==> src/rtl/bike_pkg.sv <==
// Shared odometer definitions: reed FSM states and default datapath sizing
// used by the reed sequencer, the distance block and the speed unit.
package bike_pkg;

    typedef enum logic [1:0] {
        STOPPED = 2'd0,
        FIRST   = 2'd1,
        MOVING  = 2'd2
    } reed_state_t;

    localparam int DEF_PERIOD_W        = 16;
    localparam int DEF_TIMEOUT         = 50000;
    localparam int DEF_DEBOUNCE_CYCLES = 4;

endpackage

==> src/rtl/reed_debounce.sv <==
// Reed-switch conditioning: two-flop synchroniser, stability debounce and a
// one-cycle pulse on each accepted 0->1 transition of the filtered level.
module reed_debounce
    import bike_pkg::*;
#(
    parameter int DEBOUNCE_CYCLES = DEF_DEBOUNCE_CYCLES
) (
    input  logic clock,
    input  logic reset,
    input  logic reed,
    output logic ev
);

    localparam int CW = (DEBOUNCE_CYCLES > 1) ? $clog2(DEBOUNCE_CYCLES) : 1;
    localparam logic [CW-1:0] LAST = CW'(DEBOUNCE_CYCLES - 1);

    logic [1:0]    sync;
    logic          reed_s;
    logic          filt;
    logic [CW-1:0] cnt;

    assign reed_s = sync[1];

    // filt flips only after DEBOUNCE_CYCLES consecutive disagreeing samples
    always_ff @(posedge clock or negedge reset) begin
        if (!reset) begin
            sync <= '0;
            filt <= 1'b0;
            cnt  <= '0;
            ev   <= 1'b0;
        end else begin
            sync <= {sync[0], reed};
            ev   <= 1'b0;
            if (reed_s == filt) begin
                cnt <= '0;
            end else if (cnt == LAST) begin
                filt <= reed_s;
                cnt  <= '0;
                ev   <= reed_s;
            end else begin
                cnt <= cnt + 1'b1;
            end
        end
    end

endmodule

==> src/rtl/reed_sequencer.sv <==
// Odometer front end: one tick per revolution, revolution period measurement
// handed to the speed unit, moving/stopped tracking and trip-clear sequencing.
module reed_sequencer
    import bike_pkg::*;
#(
    parameter int DEBOUNCE_CYCLES = DEF_DEBOUNCE_CYCLES,
    parameter int PERIOD_W        = DEF_PERIOD_W,
    parameter int TIMEOUT         = DEF_TIMEOUT
) (
    input  logic                clock,
    input  logic                reset,
    input  logic                reed,
    input  logic                enable,
    input  logic                clear,
    output logic                tick,
    output logic                clear_dist,
    output logic [PERIOD_W-1:0] period,
    output logic                period_req,
    input  logic                period_ack,
    output logic                overrun,
    output logic                moving,
    output reed_state_t         fsm_state
);

    localparam logic [PERIOD_W-1:0] TO_LAST = PERIOD_W'(TIMEOUT - 1);
    localparam logic [PERIOD_W-1:0] TO_MAX  = PERIOD_W'(TIMEOUT);

    reed_state_t         state, state_next;
    logic                ev;
    logic [PERIOD_W-1:0] cnt;
    logic                produce, stop_enter;
    logic                clear_q, clear_rise;

    reed_debounce #(.DEBOUNCE_CYCLES(DEBOUNCE_CYCLES)) u_debounce (
        .clock (clock),
        .reset (reset),
        .reed  (reed),
        .ev    (ev)
    );

    assign fsm_state  = state;
    assign clear_rise = clear & ~clear_q;

    always_ff @(posedge clock or negedge reset) begin
        if (!reset) state <= STOPPED;
        else        state <= state_next;
    end

    // a revolution event outranks a timeout landing in the same cycle
    always_comb begin
        state_next = state;
        case (state)
            STOPPED: if (ev) state_next = FIRST;
            FIRST, MOVING: begin
                if (ev)                  state_next = MOVING;
                else if (cnt == TO_LAST) state_next = STOPPED;
            end
            default: state_next = STOPPED;
        endcase
    end

    always_comb begin
        produce    = 1'b0;
        stop_enter = 1'b0;
        case (state)
            FIRST, MOVING: begin
                produce    = ev;
                stop_enter = (state_next == STOPPED);
            end
            default: ;
        endcase
    end

    always_ff @(posedge clock or negedge reset) begin
        if (!reset) begin
            cnt <= '0;
        end else if (ev || state_next == STOPPED) begin
            cnt <= '0;
        end else if (cnt != TO_MAX) begin
            cnt <= cnt + 1'b1;
        end
    end

    // period_req is a level valid; period_ack sampled high consumes it, and a
    // fresh period arriving while req is high and unacked raises overrun
    always_ff @(posedge clock or negedge reset) begin
        if (!reset) begin
            tick       <= 1'b0;
            moving     <= 1'b0;
            period     <= '0;
            period_req <= 1'b0;
            overrun    <= 1'b0;
            clear_q    <= 1'b0;
            clear_dist <= 1'b0;
        end else begin
            tick       <= ev & enable;
            moving     <= (state_next != STOPPED);
            clear_q    <= clear;
            clear_dist <= clear_rise;
            overrun    <= (overrun & ~clear_rise) | (produce & period_req & ~period_ack);
            if (produce) begin
                period     <= cnt + 1'b1;
                period_req <= 1'b1;
            end else if (stop_enter) begin
                period     <= '0;
                period_req <= 1'b0;
            end else if (period_ack) begin
                period_req <= 1'b0;
            end
        end
    end

endmodule

==> config.mk <==
export PLATFORM = asap7
export DESIGN_NAME = reed_sequencer
export DESIGN_NICKNAME = d
export VERILOG_FILES = /design/src/rtl/bike_pkg.sv /design/src/rtl/reed_debounce.sv /design/src/rtl/reed_sequencer.sv
export SDC_FILE = /design/constraint.sdc
export NUM_CORES = 1
export LEC_CHECK = 0
export BUFFER_PORTS_ARGS = -buffer_cell BUFx2_ASAP7_75t_R
export CAP_MARGIN = 30
export CORE_ASPECT_RATIO = 1.2
export CORE_MARGIN = 3
export CORE_UTILIZATION = 54
export CORNER = BC
export CTS_BUF_LIST = BUFx8_ASAP7_75t_R
export CTS_CLUSTER_SIZE = 16
export DETAILED_ROUTE_END_ITERATION = 7
export PLACE_DENSITY = 0.81
export SKIP_CTS_REPAIR_TIMING = 1
export SLEW_MARGIN = 0
export SYNTH_ARGS = -nofsm -noshare
export SYNTH_HDL_FRONTEND = slang
export SYNTH_SLANG_ARGS = --single-unit
==> constraint.sdc <==
# times in ps, capacitances in fF
create_clock -name clock -period 175 [get_ports clock]
set_input_delay 43.75 -clock clock [delete_from_list [all_inputs] [get_ports clock]]
set_output_delay 43.75 -clock clock [all_outputs]
set_load 1 [all_outputs]
==> results, run 1 <==
- The number of top-level pins is 29.
- The required time reported for the critical path endpoint is about 200 ps.
- In this run the tightest slew margin relative to its limit is 69.9%.
- The number of diodes added for antenna fixing is 0.
- The TritonCTS clock tree is done.
- The core region is roughly 56 sq um.
- The largest buffer count on any clock path is 2.
- The average cell area after synthesis is 0.162 sq um.
- The multi-input combinational cells in the finished layout cover a total of roughly 13 sq um.
- The leakage power summed over all cells is approximately 0.021 uW.
- The synthesized instance count is around 200.
- The maximum frequency from static timing analysis is just over 5000 MHz.
- The slew at the pin with the worst max-slew slack is just under 100 ps.
- Before antenna repair, the detailed router went through 3 iterations.
- The growth of design area from synthesis to finish is 30.4%.
- The final wirelength is about 650 microns.
- The number of register bits inferred by synthesis is 46.
- CTS placed an instance of BUFx8_ASAP7_75t_R at the clock tree root.
- The number of slew-limit violations in the final report came to 0.
- Dividing the detail-routed wire length by the instance count gives 1.77 microns.
- The run finished, with violations left.
- The total overflow reported by the global router is 0.
- The final reports fail on negative setup slack.
- The TritonCTS buffer count is 5.
- The number of global-route vias before repair is a little over 2000.
- At the end of routability-driven placement, the weighted congestion stood at just over 0.5.
- The sequential fraction of the synthesis area is 54.6%.
- After legalization and detailed placement, the total HPWL measured between 400 and 500 microns.
- Setup repair after global routing could not meet its margin everywhere.
- The die is between 10 and 15 microns wide.
- The most used flip-flop cell after synthesis is DFFASRHQNx1_ASAP7_75t_R.
- The H-tree generated during clock tree synthesis spans 2 levels.
- The power density over cell area is 21400 nW/um^2.
- Before CTS, the worst setup slack after placement is -23.1 ps.
- The final standard cell area without fillers is around 42 sq um.
- In the finished design, the share of the clock period the worst path needs comes to 111%.
- The net count reported at finish is a little over 300.
- For the worst-skew pair, the clock arrives at the later sink with an insertion delay of about 37 ps.
- The critical path capture point type is a flop.
- The wire length of the first global-routing pass is approximately 1000 microns.
- The setup TNS after final layout is -438 ps.
- In this run the cell area of the synthesized design comes to around 32 sq um.
- The class of the tightest hold or removal check is in2reg.
- The initial detailed-routing violation count is 54.
- For this run, the number of Yosys warnings is 1.
- Once detail routing completed, the nets flagged for antenna violations numbered 0.
- The overall fraction of global-route tracks in use is 4.04%.
- The number of placement rows is 30.
- IR analysis of the VDD net gives a maximum drop of between 9 and 10 mV.
- Cells with a size suffix above 1 make up a little under two fifths of the layout.
- The worst setup skew after layout is 2.27 ps.
- After synthesis, the netlist uses 31 different library cells.
- The critical path startpoint category is a flop.
- By startpoint and endpoint, the worst setup path is classified as reg2reg.
- After detailed routing, the number of vias per cell comes to between 6 and 7.
- The number of endpoints failing setup at the final stage is 35.
- The reported max-cap violation count is 0.
- After detailed routing, the number of remaining DRC violations is 0.
- The height of the chip is around 14 microns.
- The post-CTS clock slew at the launch and capture registers of the worst setup and hold paths is around 13 ps.
- In this run the tool buffered the top-level ports with 28 buffer cells.
- The setup slack after layout is -19.6 ps.
- The placement-stage cell area is ~40 sq um.
- The detailed router placed 2243 vias in this run.
- The sequential cell area is roughly 17 sq um.
- For this run, asynchronously set or reset flops after synthesis account for between 90% and 100%.
- The critical path arrival is ~220 ps.
- The filler cells instantiated in the layout total about 260.
- The clock period minus final worst setup slack is 195 ps.
- The core occupancy in the finished layout is 73.8%.
- Once the floorplan was initialized, standard cells occupied a little under three fifths of the core.
- The maximum fanout count along the critical path is 8.
- The final count of hold timing violations is 0.
- The clock net in this run drives a total of 46 sinks.
- Power comes to 891 uW.
- The die covers approximately 190 sq um.
- The largest net degree at the start of global routing is 47.
==> power breakdown <==
group	switching [uW]	internal [uW]	leakage [uW]
clock network	127	158	0.000962
logic	140	137	0.0157
registers	27.5	301	0.00472
==> cells in the final DEF (no fill, tap or decap) <==
cell                     netlist  layout
NAND2x1_ASAP7_75t_R            2       2
OR3x2_ASAP7_75t_R              1       3
BUFx8_ASAP7_75t_R              0       6
OR4x1_ASAP7_75t_R             10       9
AOI21x1_ASAP7_75t_R            1       1
AO32x1_ASAP7_75t_R            15      15
OA31x2_ASAP7_75t_R             2       4
AND4x1_ASAP7_75t_R             8       8
OR4x2_ASAP7_75t_R              0       1
BUFx6f_ASAP7_75t_R             2       2
XNOR2x2_ASAP7_75t_R            8       8
AO211x2_ASAP7_75t_R            1       1
AND3x1_ASAP7_75t_R             2       2
AND3x2_ASAP7_75t_R             8       8
XOR2x2_ASAP7_75t_R             5       5
BUFx2_ASAP7_75t_R              5      28
OA22x2_ASAP7_75t_R             1       1
OA21x2_ASAP7_75t_R             1       1
NOR2x1_ASAP7_75t_R             7       7
BUFx3_ASAP7_75t_R              1      29
INVx1_ASAP7_75t_R             35      36
TIEHIx1_ASAP7_75t_R            1      46
INVx2_ASAP7_75t_R              0       1
AND4x2_ASAP7_75t_R             2       2
AO21x1_ASAP7_75t_R             5       5
OR5x2_ASAP7_75t_R              0       1
XNOR2x1_ASAP7_75t_R            1       1
AND2x2_ASAP7_75t_R             6       6
OAI21x1_ASAP7_75t_R            3       3
OR3x1_ASAP7_75t_R              7       6
DFFASRHQNx1_ASAP7_75t_R       46      46
OR5x1_ASAP7_75t_R              5       4
AOI211x1_ASAP7_75t_R           1       1
OR2x2_ASAP7_75t_R              4       4
NOR3x2_ASAP7_75t_R             0       1
==> layout make-up <==
| class | count | share of cell area [%] |
|---|---|---|
| Clock buffer | 6 | 2.52 |
| Clock inverter | 2 | 0.245 |
| Inverter | 35 | 3.68 |
| Multi-Input combinational cell | 110 | 31.0 |
| Sequential cell | 46 | 41.9 |
| Tap cell | 60 | 4.20 |
| Tie cell | 46 | 4.83 |
| Timing Repair Buffer | 59 | 11.7 |
==> worst max-delay path, stage by stage (launching register included) <==
cell and delay [ps]:
DFFASRHQNx1_ASAP7_75t_R 49, OR5x2_ASAP7_75t_R 49, OR4x2_ASAP7_75t_R 42, OAI21x1_ASAP7_75t_R 13, AND4x2_ASAP7_75t_R 26
==> through the flow <==
step,hold WS (ps),std cells
2_1_floorplan,26.8,242
3_3_place_gp,31.6,347
3_5_place_dp,32.2,347
4_1_cts,4.97,355
5_1_grt,2.98,364
6_report,5.01,364
==> cell families after synthesis <==
group	count (synthesis)	share of synthesized area, %
other	1	0.137
AND/OR/NAND/NOR	63	19.4
buffers and inverters	43	7.12
flip-flops	46	54.6
XOR/XNOR	14	7.07
AO/OA/AOI/OAI	30	11.7
==> path summary, 6_finish.rpt <==
| check | start | endpoint | slack, ps | cells past startpoint |
|---|---|---|---|---|
| max in group asynchronous | reset | cnt[13]$_DFFE_PN0P_ | 127 | 2 |
| hold / removal | reed | u_debounce.sync[0]$_DFF_PN0_ | 5 | 1 |
| hold reg to reg | u_debounce.sync[0]$_DFF_PN0_ | u_debounce.sync[1]$_DFF_PN0_ | 32 | 1 |
| setup / recovery | cnt[0]$_DFFE_PN0P_ | cnt[14]$_DFFE_PN0P_ | -20 | 4 |
| setup reg to reg | cnt[0]$_DFFE_PN0P_ | cnt[14]$_DFFE_PN0P_ | -20 | 4 |
| min in group asynchronous | reset | period[0]$_DFFE_PN0P_ | 16 | 2 |
==> per-layer routing <==
layer | wire (microns) | global-route usage, % | vias up
M1 | - | - | 856
M2 | 222 | 8.73 | 1240
M3 | 337 | 7.97 | 133
M4 | 77 | 1.97 | 14
M5 | 9 | 1.02 | 0
M6 | 0 | 0 | 0
M7 | 0 | 0 | -
==> sequential cells by signal, indices dropped and copies added (netlist names) <==
name	flops
u_debounce.cnt	2
period_req	1
u_debounce.filt	1
overrun	1
period	16
u_debounce.ev	1
fsm_state	2
u_debounce.sync	2
moving	1
tick	1
clear_dist	1
cnt	16
clear_q	1
==> Yosys cell counts (3+ instances only) <==
library cell	number	area, sq um
OR5x1_ASAP7_75t_R	5	0.583
DFFASRHQNx1_ASAP7_75t_R	46	17.4
NOR2x1_ASAP7_75t_R	7	0.612
AND4x1_ASAP7_75t_R	8	0.816
XOR2x2_ASAP7_75t_R	5	0.802
OR3x1_ASAP7_75t_R	7	0.612
BUFx2_ASAP7_75t_R	5	0.365
AND3x2_ASAP7_75t_R	8	0.816
OAI21x1_ASAP7_75t_R	3	0.350
AO21x1_ASAP7_75t_R	5	0.437
AO32x1_ASAP7_75t_R	15	1.75
OR2x2_ASAP7_75t_R	4	0.350
OR4x1_ASAP7_75t_R	10	1.02
XNOR2x2_ASAP7_75t_R	8	1.28
INVx1_ASAP7_75t_R	35	1.53
AND2x2_ASAP7_75t_R	6	0.525
(Power assumes the default switching activity.)
==> run 2, diff against run 1 <==
Settings changed: ABC_AREA set to 1.
==> results, run 2 <==
- The fraction of final layout cells with drive strength greater than 1 is between 30% and 40%.
- The H-tree generated during clock tree synthesis spans 2 levels.
- The number of global-route vias before repair came to 2090.
- The TritonCTS buffer count is 5.
- For this design the ratio of total power to cell area is between 20000 and 25000 nW/um^2.
- Summing the areas of all compound-gate instances in the mapped netlist gives approximately 10% of the synthesized area.
- The detail route stage leaves a number of antenna-violating nets equal to 0.
- The xor and xnor fraction of the mapped netlist area is 5.81%.
- The library cell with the largest summed area after synthesis is DFFASRHQNx1_ASAP7_75t_R.
- STA classifies the critical path endpoint as a flop.
- For this run, the number of Yosys warnings is 1.
- The top cell type by area accounts for 52.6% of the synthesized area.
- For the pin with the worst max-slew slack, the measured transition is between 70 and 80 ps.
- The total via count in the routed design is approximately 2100.
- Registers take 17.4 sq um.
- The clock latency of the later-clocked register in the worst-skew pair is between 30 and 40 ps.
- The cell count after placement is between 300 and 400.
- The wire length of the first global-routing pass is 992 microns.
- The launch point of the critical path is cnt[10]$_DFFE_PN0P_.
- Based on the critical path, the design can be clocked at up to roughly 5000 MHz.
- The core region is 57.3 sq um.
- Dividing the synthesized area by the synthesized cell count gives ~0.15 sq um.
- The chip width is between 10 and 15 microns.
- The worst register-to-register path has a setup slack of -22 ps.
- The number of antenna diodes in the final layout is 0.
- In the final timing run, aggregate negative setup slack is -528 ps.
- The footprint of the multi-input gates is 13.7 sq um.
- The count of cell types in the netlist is 23.
- Setup repair after global routing could not meet its margin everywhere.
- Following the worst setup path forward leads to its endpoint at period[1]$_DFFE_PN0P_.
- The synthesized instance count is about 220.
- Counting stages on the worst path, the most repeated cell is AOI21x1_ASAP7_75t_R.
- The adder and majority gate portion of the synthesized area is 0%.
- The main flop type after synthesis is DFFASRHQNx1_ASAP7_75t_R.
- On the critical path, the stage with the largest delay is an instance of DFFASRHQNx1_ASAP7_75t_R.
- In the final layout, the registers with the most flip-flops are cnt (16), period (16).
- The signal on the critical path passes through AND2x2, NAND2x1, NOR2x1, NAND2x2, AOI21x1, AOI21x1, NOR2x2, BUFx6f, OAI21x1.
- The via density per instance is approximately 5.4.
- The dominant combinational cell family by area after synthesis is simple AND/OR/NAND/NOR gates.
- The part of the cycle the worst path needs is 112%.
- Clock-pin slew was measured on the worst setup and hold paths at around 14 ps.
- The leakage power summed over all cells is about 0.024 uW.
- The overall fraction of global-route tracks in use is under 10%.
- The number of sinks on the clock net is between 40 and 50.
- The worst-case IR drop observed on VDD is between 10 and 15 mV.
- After synthesis, flip-flops and latches occupy a little over half of the total area.
- The number of iterations in the first detailed-routing pass is 2.
- In this run the count of I/O pins placed on the die edge is 29.
- The growth of design area from synthesis to finish is 33.0%.
- The initial detailed-routing violation count is 30.
- The number of endpoints failing setup at the final stage is 33.
- In this run the number of cells on the critical path is 9.
- The average wire length per cell after detail routing is about 1.6 microns.
- The number of cells on the worst reg-to-reg path is 9.
- The worst path buffer plus inverter count is 1.
- The largest single stage delay on the critical path is roughly 44 ps.
- The die covers 192 sq um.
- The critical path startpoint category is a flop.
- The total overflow reported by the global router is 0.
- The TritonCTS clock tree is done.
- In this run, synthesis produced a sequential element count of 46.
- Detailed placement ended at an HPWL of slightly below 500 microns.
- The finished layout holds 398 standard cells, fillers aside.
- The height of the chip is between 10 and 15 microns.
- At the end of routability-driven placement, the weighted congestion stood at between 0.5 and 0.6.
- Max-cap violations in this run came to 0.
- Data on the critical path arrives at its endpoint at ~220 ps.
- Subtracting the final worst setup slack from the clock period gives 197 ps.
- The setup slack after layout is -21.7 ps.
- The endpoint of the lowest-slack register-to-register path is period[1]$_DFFE_PN0P_.
- The worst slew margin relative to its limit is just under 80%.
- Entering global routing, the biggest net connects 22 pins.
- After floorplanning, the core was divided into 30 placement rows.
- Counting flops with an async set or reset pin after synthesis yields a share of between 90% and 100%.
- Summing the areas of all and, or, nand and nor instances in the mapped netlist gives 24.4% of the synthesized area.
- The type of the worst setup path is reg2reg.
- After synthesis the cells add up to approximately 33 sq um.
- Fill cells in the final layout number around 270.
- By count the netlist is led by 46 x DFFASRHQNx1_ASAP7_75t_R, 44 x INVx1_ASAP7_75t_R, 25 x NAND2x1_ASAP7_75t_R.
- The number of slew-limit violations in the final report is 0.
- The flow ran to the end, but the final reports show violations.
- The net count reported at finish is ~340.
- Across all hold checks on the routed design, the worst slack comes to around 4.6 ps.
- In this run the worst hold path is classified as in2reg.
- For this run, design rule violations remaining after detail routing come to 0.
- By area the synthesized netlist is led by DFFASRHQNx1_ASAP7_75t_R 53%, OAI21x1_ASAP7_75t_R 7.0%, NAND2x1_ASAP7_75t_R 6.6%.
- The worst reg2reg path startpoint is cnt[10]$_DFFE_PN0P_.
- The final reports fail on negative setup slack.
- Leaving out fill and tap cells, the most frequent cells in the layout are 46 x DFFASRHQNx1_ASAP7_75t_R, 46 x TIEHIx1_ASAP7_75t_R, 44 x INVx1_ASAP7_75t_R.
- The final wirelength is 618 microns.
- The largest buffer count on any clock path is 2.
- For the final database, setup skew stands at between 2 and 2.5 ps.
- In this design, the largest share of critical-path delay is due to simple AND/OR/NAND/NOR gates.
- Clock tree synthesis selected as its root buffer the cell BUFx8_ASAP7_75t_R.
- Input and output buffers added on the ports amount to 28.
- The final count of hold timing violations is 0.
- The initial utilization of the core area, before any placement, comes to around 58%.
- By instance count, the leading cell after synthesis is DFFASRHQNx1_ASAP7_75t_R.
- The required time reported for the critical path endpoint is 198 ps.
- The maximum fanout count along the critical path is 7.
## run 2: report_power, final
part	total (uW)	internal, uW	switching [uW]
Sequential	329	298	30.6
Combinational	411	182	229
Clock	274	138	136
## run 2: how the worst min path moves through the flow
| stage | cells after the start | to | start |
|---|---|---|---|
| 2_1_floorplan | 0 | clear_dist$_DFF_PN0_ | reset |
| 3_3_place_gp | 1 | u_debounce.sync[1]$_DFF_PN0_ | u_debounce.sync[0]$_DFF_PN0_ |
| 3_5_place_dp | 1 | u_debounce.sync[1]$_DFF_PN0_ | u_debounce.sync[0]$_DFF_PN0_ |
| 4_1_cts | 1 | u_debounce.sync[0]$_DFF_PN0_ | reed |
| 5_1_grt | 1 | u_debounce.sync[0]$_DFF_PN0_ | reed |
| 6_report | 1 | u_debounce.sync[0]$_DFF_PN0_ | reed |
## run 2: routing by layer
| metal | up-vias | routed length [microns] | track usage [%] | part of all wire, % |
|---|---|---|---|---|
| M1 | 844 | - | - | - |
| M6 | 0 | 0 | 0 | 0 |
| M7 | - | 0 | 0 | 0 |
| M2 | 1170 | 194 | 7.04 | 31 |
| M3 | 114 | 341 | 9.16 | 55 |
| M4 | 21 | 68 | 2.08 | 11 |
| M5 | 0 | 14 | 0.986 | 2.3 |
## run 2: area by class of cell
type	instances	area share, %
timing repair buffer	70	13.9
tap	60	3.97
clock inverter	3	0.463
inverter	44	4.40
clock buffer	5	1.98
multi-input combinational	124	31.2
sequential	46	39.6
tie	46	4.56
## run 2: metrics by stage
step / cell area [sq um] / setup slack, ps / utilization [%] / total power (uW)
after floorplan: 35.1 / -49.1 / - / 601
after detailed placement: 42.0 / -16.4 / 73.4 / 720
after global placement: 42.0 / -12.0 / 73.4 / 715
final: 44.1 / -21.7 / 76.9 / 1010
after CTS: 43.1 / -18.9 / 75.3 / 990
after global routing: 44.1 / -30.0 / 76.9 / 1040
## run 2: logic make-up after synthesis
group / count (synthesis)
simple gates: 83
buf+inv: 47
flops: 46
compound gates: 29
xor+xnor: 12
other cells: 1
## run 2: worst register-to-register path, stage delays in order (launching register included)
cell and delay [ps]:
DFFASRHQNx1_ASAP7_75t_R 44, AND2x2_ASAP7_75t_R 20, NAND2x1_ASAP7_75t_R 9, NOR2x1_ASAP7_75t_R 15
NAND2x2_ASAP7_75t_R 15, AOI21x1_ASAP7_75t_R 11, AOI21x1_ASAP7_75t_R 19, NOR2x2_ASAP7_75t_R 18
BUFx6f_ASAP7_75t_R 20, OAI21x1_ASAP7_75t_R 11
==> run 3, diff against run 2 <==
--- a/config.mk
+++ b/config.mk
@@ -12,3 +12,3 @@
 export CORE_MARGIN = 3
-export CORE_UTILIZATION = 54
+export CORE_UTILIZATION = 35
 export CORNER = BC
@@ -17,3 +17,3 @@
 export DETAILED_ROUTE_END_ITERATION = 7
-export PLACE_DENSITY = 0.81
+export PLACE_DENSITY = 0.58
 export SKIP_CTS_REPAIR_TIMING = 1
--- a/constraint.sdc
+++ b/constraint.sdc
@@ -4,2 +4,2 @@
 set_output_delay 43.75 -clock clock [all_outputs]
-set_load 1 [all_outputs]
+set_load 10 [all_outputs]
==> results, run 3 (synthesized netlist as in run 2, its figures left out) <==
- The clock latency of the later-clocked register in the worst-skew pair is between 30 and 40 ps.
- The growth of design area from synthesis to finish is 33.6%.
- The number of cells on the worst reg-to-reg path is 9.
- Measured on the finished design, the core utilization comes to between 40% and 50%.
- OpenSTA, run right after detailed placement, puts the worst setup slack at -24.4 ps.
- The run finished, with violations left.
- The peak ir drop on the vdd network is approximately 7.6 mV.
- STA puts the critical path data required time at ~200 ps.
- Detailed placement finished with a half-perimeter wire length of 452 microns.
- The initial core utilization is roughly 36%.
- The die covers around 250 sq um.
- The worst reg2reg path startpoint is cnt[9]$_DFFE_PN0P_.
- The critical path capture point type is a flop.
- The detail route stage leaves a number of antenna-violating nets equal to 0.
- The worst setup skew after layout is between 2 and 2.5 ps.
- Global routing used approximately 2.9% of the available tracks.
- The core region is about 90 sq um.
- The average wire length per cell after detail routing is 1.41 microns.
- After the first detailed-routing iteration, the DRC count stood at 26.
- Dividing the final minimum period by the clock period gives 110%.
- The count of buffers inserted at the top-level ports is 28.
- Wires add up to 585 microns.
- The net count reported at finish is ~340.
- Entering global routing, the biggest net connects 47 pins.
- The first global-routing pass estimated around 940 microns of wire.
- In this run the tightest slew margin relative to its limit is 76.6%.
- The initialized floorplan defines 38 standard-cell rows.
- Clock-pin slew was measured on the worst setup and hold paths at 14 ps.
- The worst register-to-register path has a setup slack of -18 ps.
- Buffers inserted during clock tree synthesis total 5.
- The type of the worst setup path is reg2reg.
- In the routed design, unresolved DRC markers number 0.
- The final total power is between 1000 and 1500 uW.
- The floorplan step set the die height to between 15 and 20 microns.
- In the final layout, the registers with the most flip-flops are cnt (16), period (16).
- Timing would allow up to just over 5000 MHz.
- In this run the worst setup path terminates at period[6]$_DFFE_PN0P_.
- Summing over every cut layer, the via total after detailed routing is ~2100.
- The checks that failed: negative setup slack.
- The maximum fanout count along the critical path is 11.
- Once placement finished, the instance area stood at about 42 sq um.
- Tracing the worst setup path back leads to its startpoint at cnt[9]$_DFFE_PN0P_.
- The H-tree depth is 2.
- The clock root buffer is BUFx8_ASAP7_75t_R.
- In this run the critical register-to-register path is captured at period[6]$_DFFE_PN0P_.
- Setup repair after global routing could not meet its margin everywhere.
- Setup violations remaining at the end of the flow were counted as 34.
- The top cell types in the final layout, fill and taps aside, are 46 x DFFASRHQNx1_ASAP7_75t_R, 46 x TIEHIx1_ASAP7_75t_R, 42 x INVx1_ASAP7_75t_R.
- The number of global-route vias before repair was 1980.
- The number of slew-limit violations in the final report was 0.
- The smallest clock period supported by the final layout is computed as just under 200 ps.
- The number of diodes added for antenna fixing is 0.
- The chip width is around 15 microns.
- STA puts the critical path data arrival time at ~220 ps.
- Once routing completed, OpenROAD measured the worst setup slack at -18.3 ps.
- Of the cells placed in the final design, the portion with a size suffix greater than 1 is between 30% and 40%.
- The total overflow reported by the global router is 0.
- The slew at the pin with the worst max-slew slack is 74.8 ps.
- Pin placement for this block handled 29 I/O pins.
- Summed over all cells, the static leakage comes to between 0.02 and 0.025 uW.
- The pre-antenna-repair detailed-routing pass consisted of 4 iterations.
- The tightest min-delay check is of the in2reg type.
- The tree built by TritonCTS fans out to 46 sinks.
- Across the run, the number of max-cap violations was 0.
- TritonCTS built the clock tree.
- The worst setup path is launched from a flop.
- No sink is reached through more buffers than the 2 on the longest clock path.
- Along the worst hold path, the cell count comes to 1.
- Once layout is done, the placed cells without fillers occupy ~44 sq um.
- Routability-driven placement finished with a final weighted congestion of about 0.53.
- The final count of hold timing violations is 0.
- Using the TritonRoute via totals, the vias-per-cell ratio works out to ~5.0.
- The worst hold slack after final layout is about 4.2 ps.
- The power density over cell area is around 24000 nW/um^2.
## run 3: changes by cell type in the layout (fill, tap and decap cells not counted), moves of 2 or more
cell	before	now
NOR2x1_ASAP7_75t_R	12	15
AND2x2_ASAP7_75t_R	18	16
BUFx3_ASAP7_75t_R	35	38
BUFx2_ASAP7_75t_R	28	26
INVx2_ASAP7_75t_R	1	4
INVx1_ASAP7_75t_R	44	42
NOR2x2_ASAP7_75t_R	7	4
AND2x4_ASAP7_75t_R	1	3
## run 3: worst min-delay path by stage
stage                                      start                           end  slack [ps]
global placement    u_debounce.sync[0]$_DFF_PN0_  u_debounce.sync[1]$_DFF_PN0_          32
detailed placement  u_debounce.sync[0]$_DFF_PN0_  u_debounce.sync[1]$_DFF_PN0_          31
global route                                reed  u_debounce.sync[0]$_DFF_PN0_           2
CTS                                         reed  u_debounce.sync[0]$_DFF_PN0_           3
floorplan                                  reset          clear_dist$_DFF_PN0_          27
finish                                      reed  u_debounce.sync[0]$_DFF_PN0_           4
## run 3: report_power, final
part           leakage [uW]  switching (uW)  internal (uW)  total [uW]
sequential          0.00471            32.0            298         330
clock              0.000843             133            135         269
combinational        0.0181             276            184         460
## run 3: area by class of cell
cell class / instances / area [sq um]
clock buffers: 5 / 0.875
clock inverters: 3 / 0.160
fillers: 528 / 46.6
inverters: 44 / 1.98
multi-input cells: 124 / 13.5
flip-flops and latches: 46 / 17.4
well taps: 76 / 2.22
tie cells: 46 / 2.01
repair buffers: 70 / 6.09
## run 3: worst max-delay path: stages (launching register included)
cell and delay, ps:
DFFASRHQNx1_ASAP7_75t_R 45, NOR2x1_ASAP7_75t_R 17, NAND2x1_ASAP7_75t_R 14, NOR2x1_ASAP7_75t_R 14, NAND2x2_ASAP7_75t_R 14, AOI21x1_ASAP7_75t_R 11
AOI21x1_ASAP7_75t_R 18, NOR2x2_ASAP7_75t_R 13, BUFx6f_ASAP7_75t_R 19, OAI21x1_ASAP7_75t_R 10
## run 3: through the flow
| step | setup TNS (ps) | cells |
|---|---|---|
| 2_1_floorplan | -1154 | 263 |
| 3_3_place_gp | -546 | 400 |
| 3_5_place_dp | -637 | 400 |
| 4_1_cts | -717 | 408 |
| 5_1_grt | -778 | 414 |
| 6_report | -454 | 414 |
## run 3: metal layers
| layer | global-route usage, % | part of all wire, % | wire [microns] | vias to the layer above |
|---|---|---|---|---|
| M1 | - | - | - | 845 |
| M2 | 5.90 | 39 | 228 | 1163 |
| M3 | 5.82 | 51 | 296 | 59 |
| M4 | 1.56 | 7.5 | 44 | 20 |
| M5 | 1.05 | 2.6 | 15 | 0 |
| M6 | 0 | 0 | 0 | 0 |
| M7 | 0 | 0 | 0 | - |
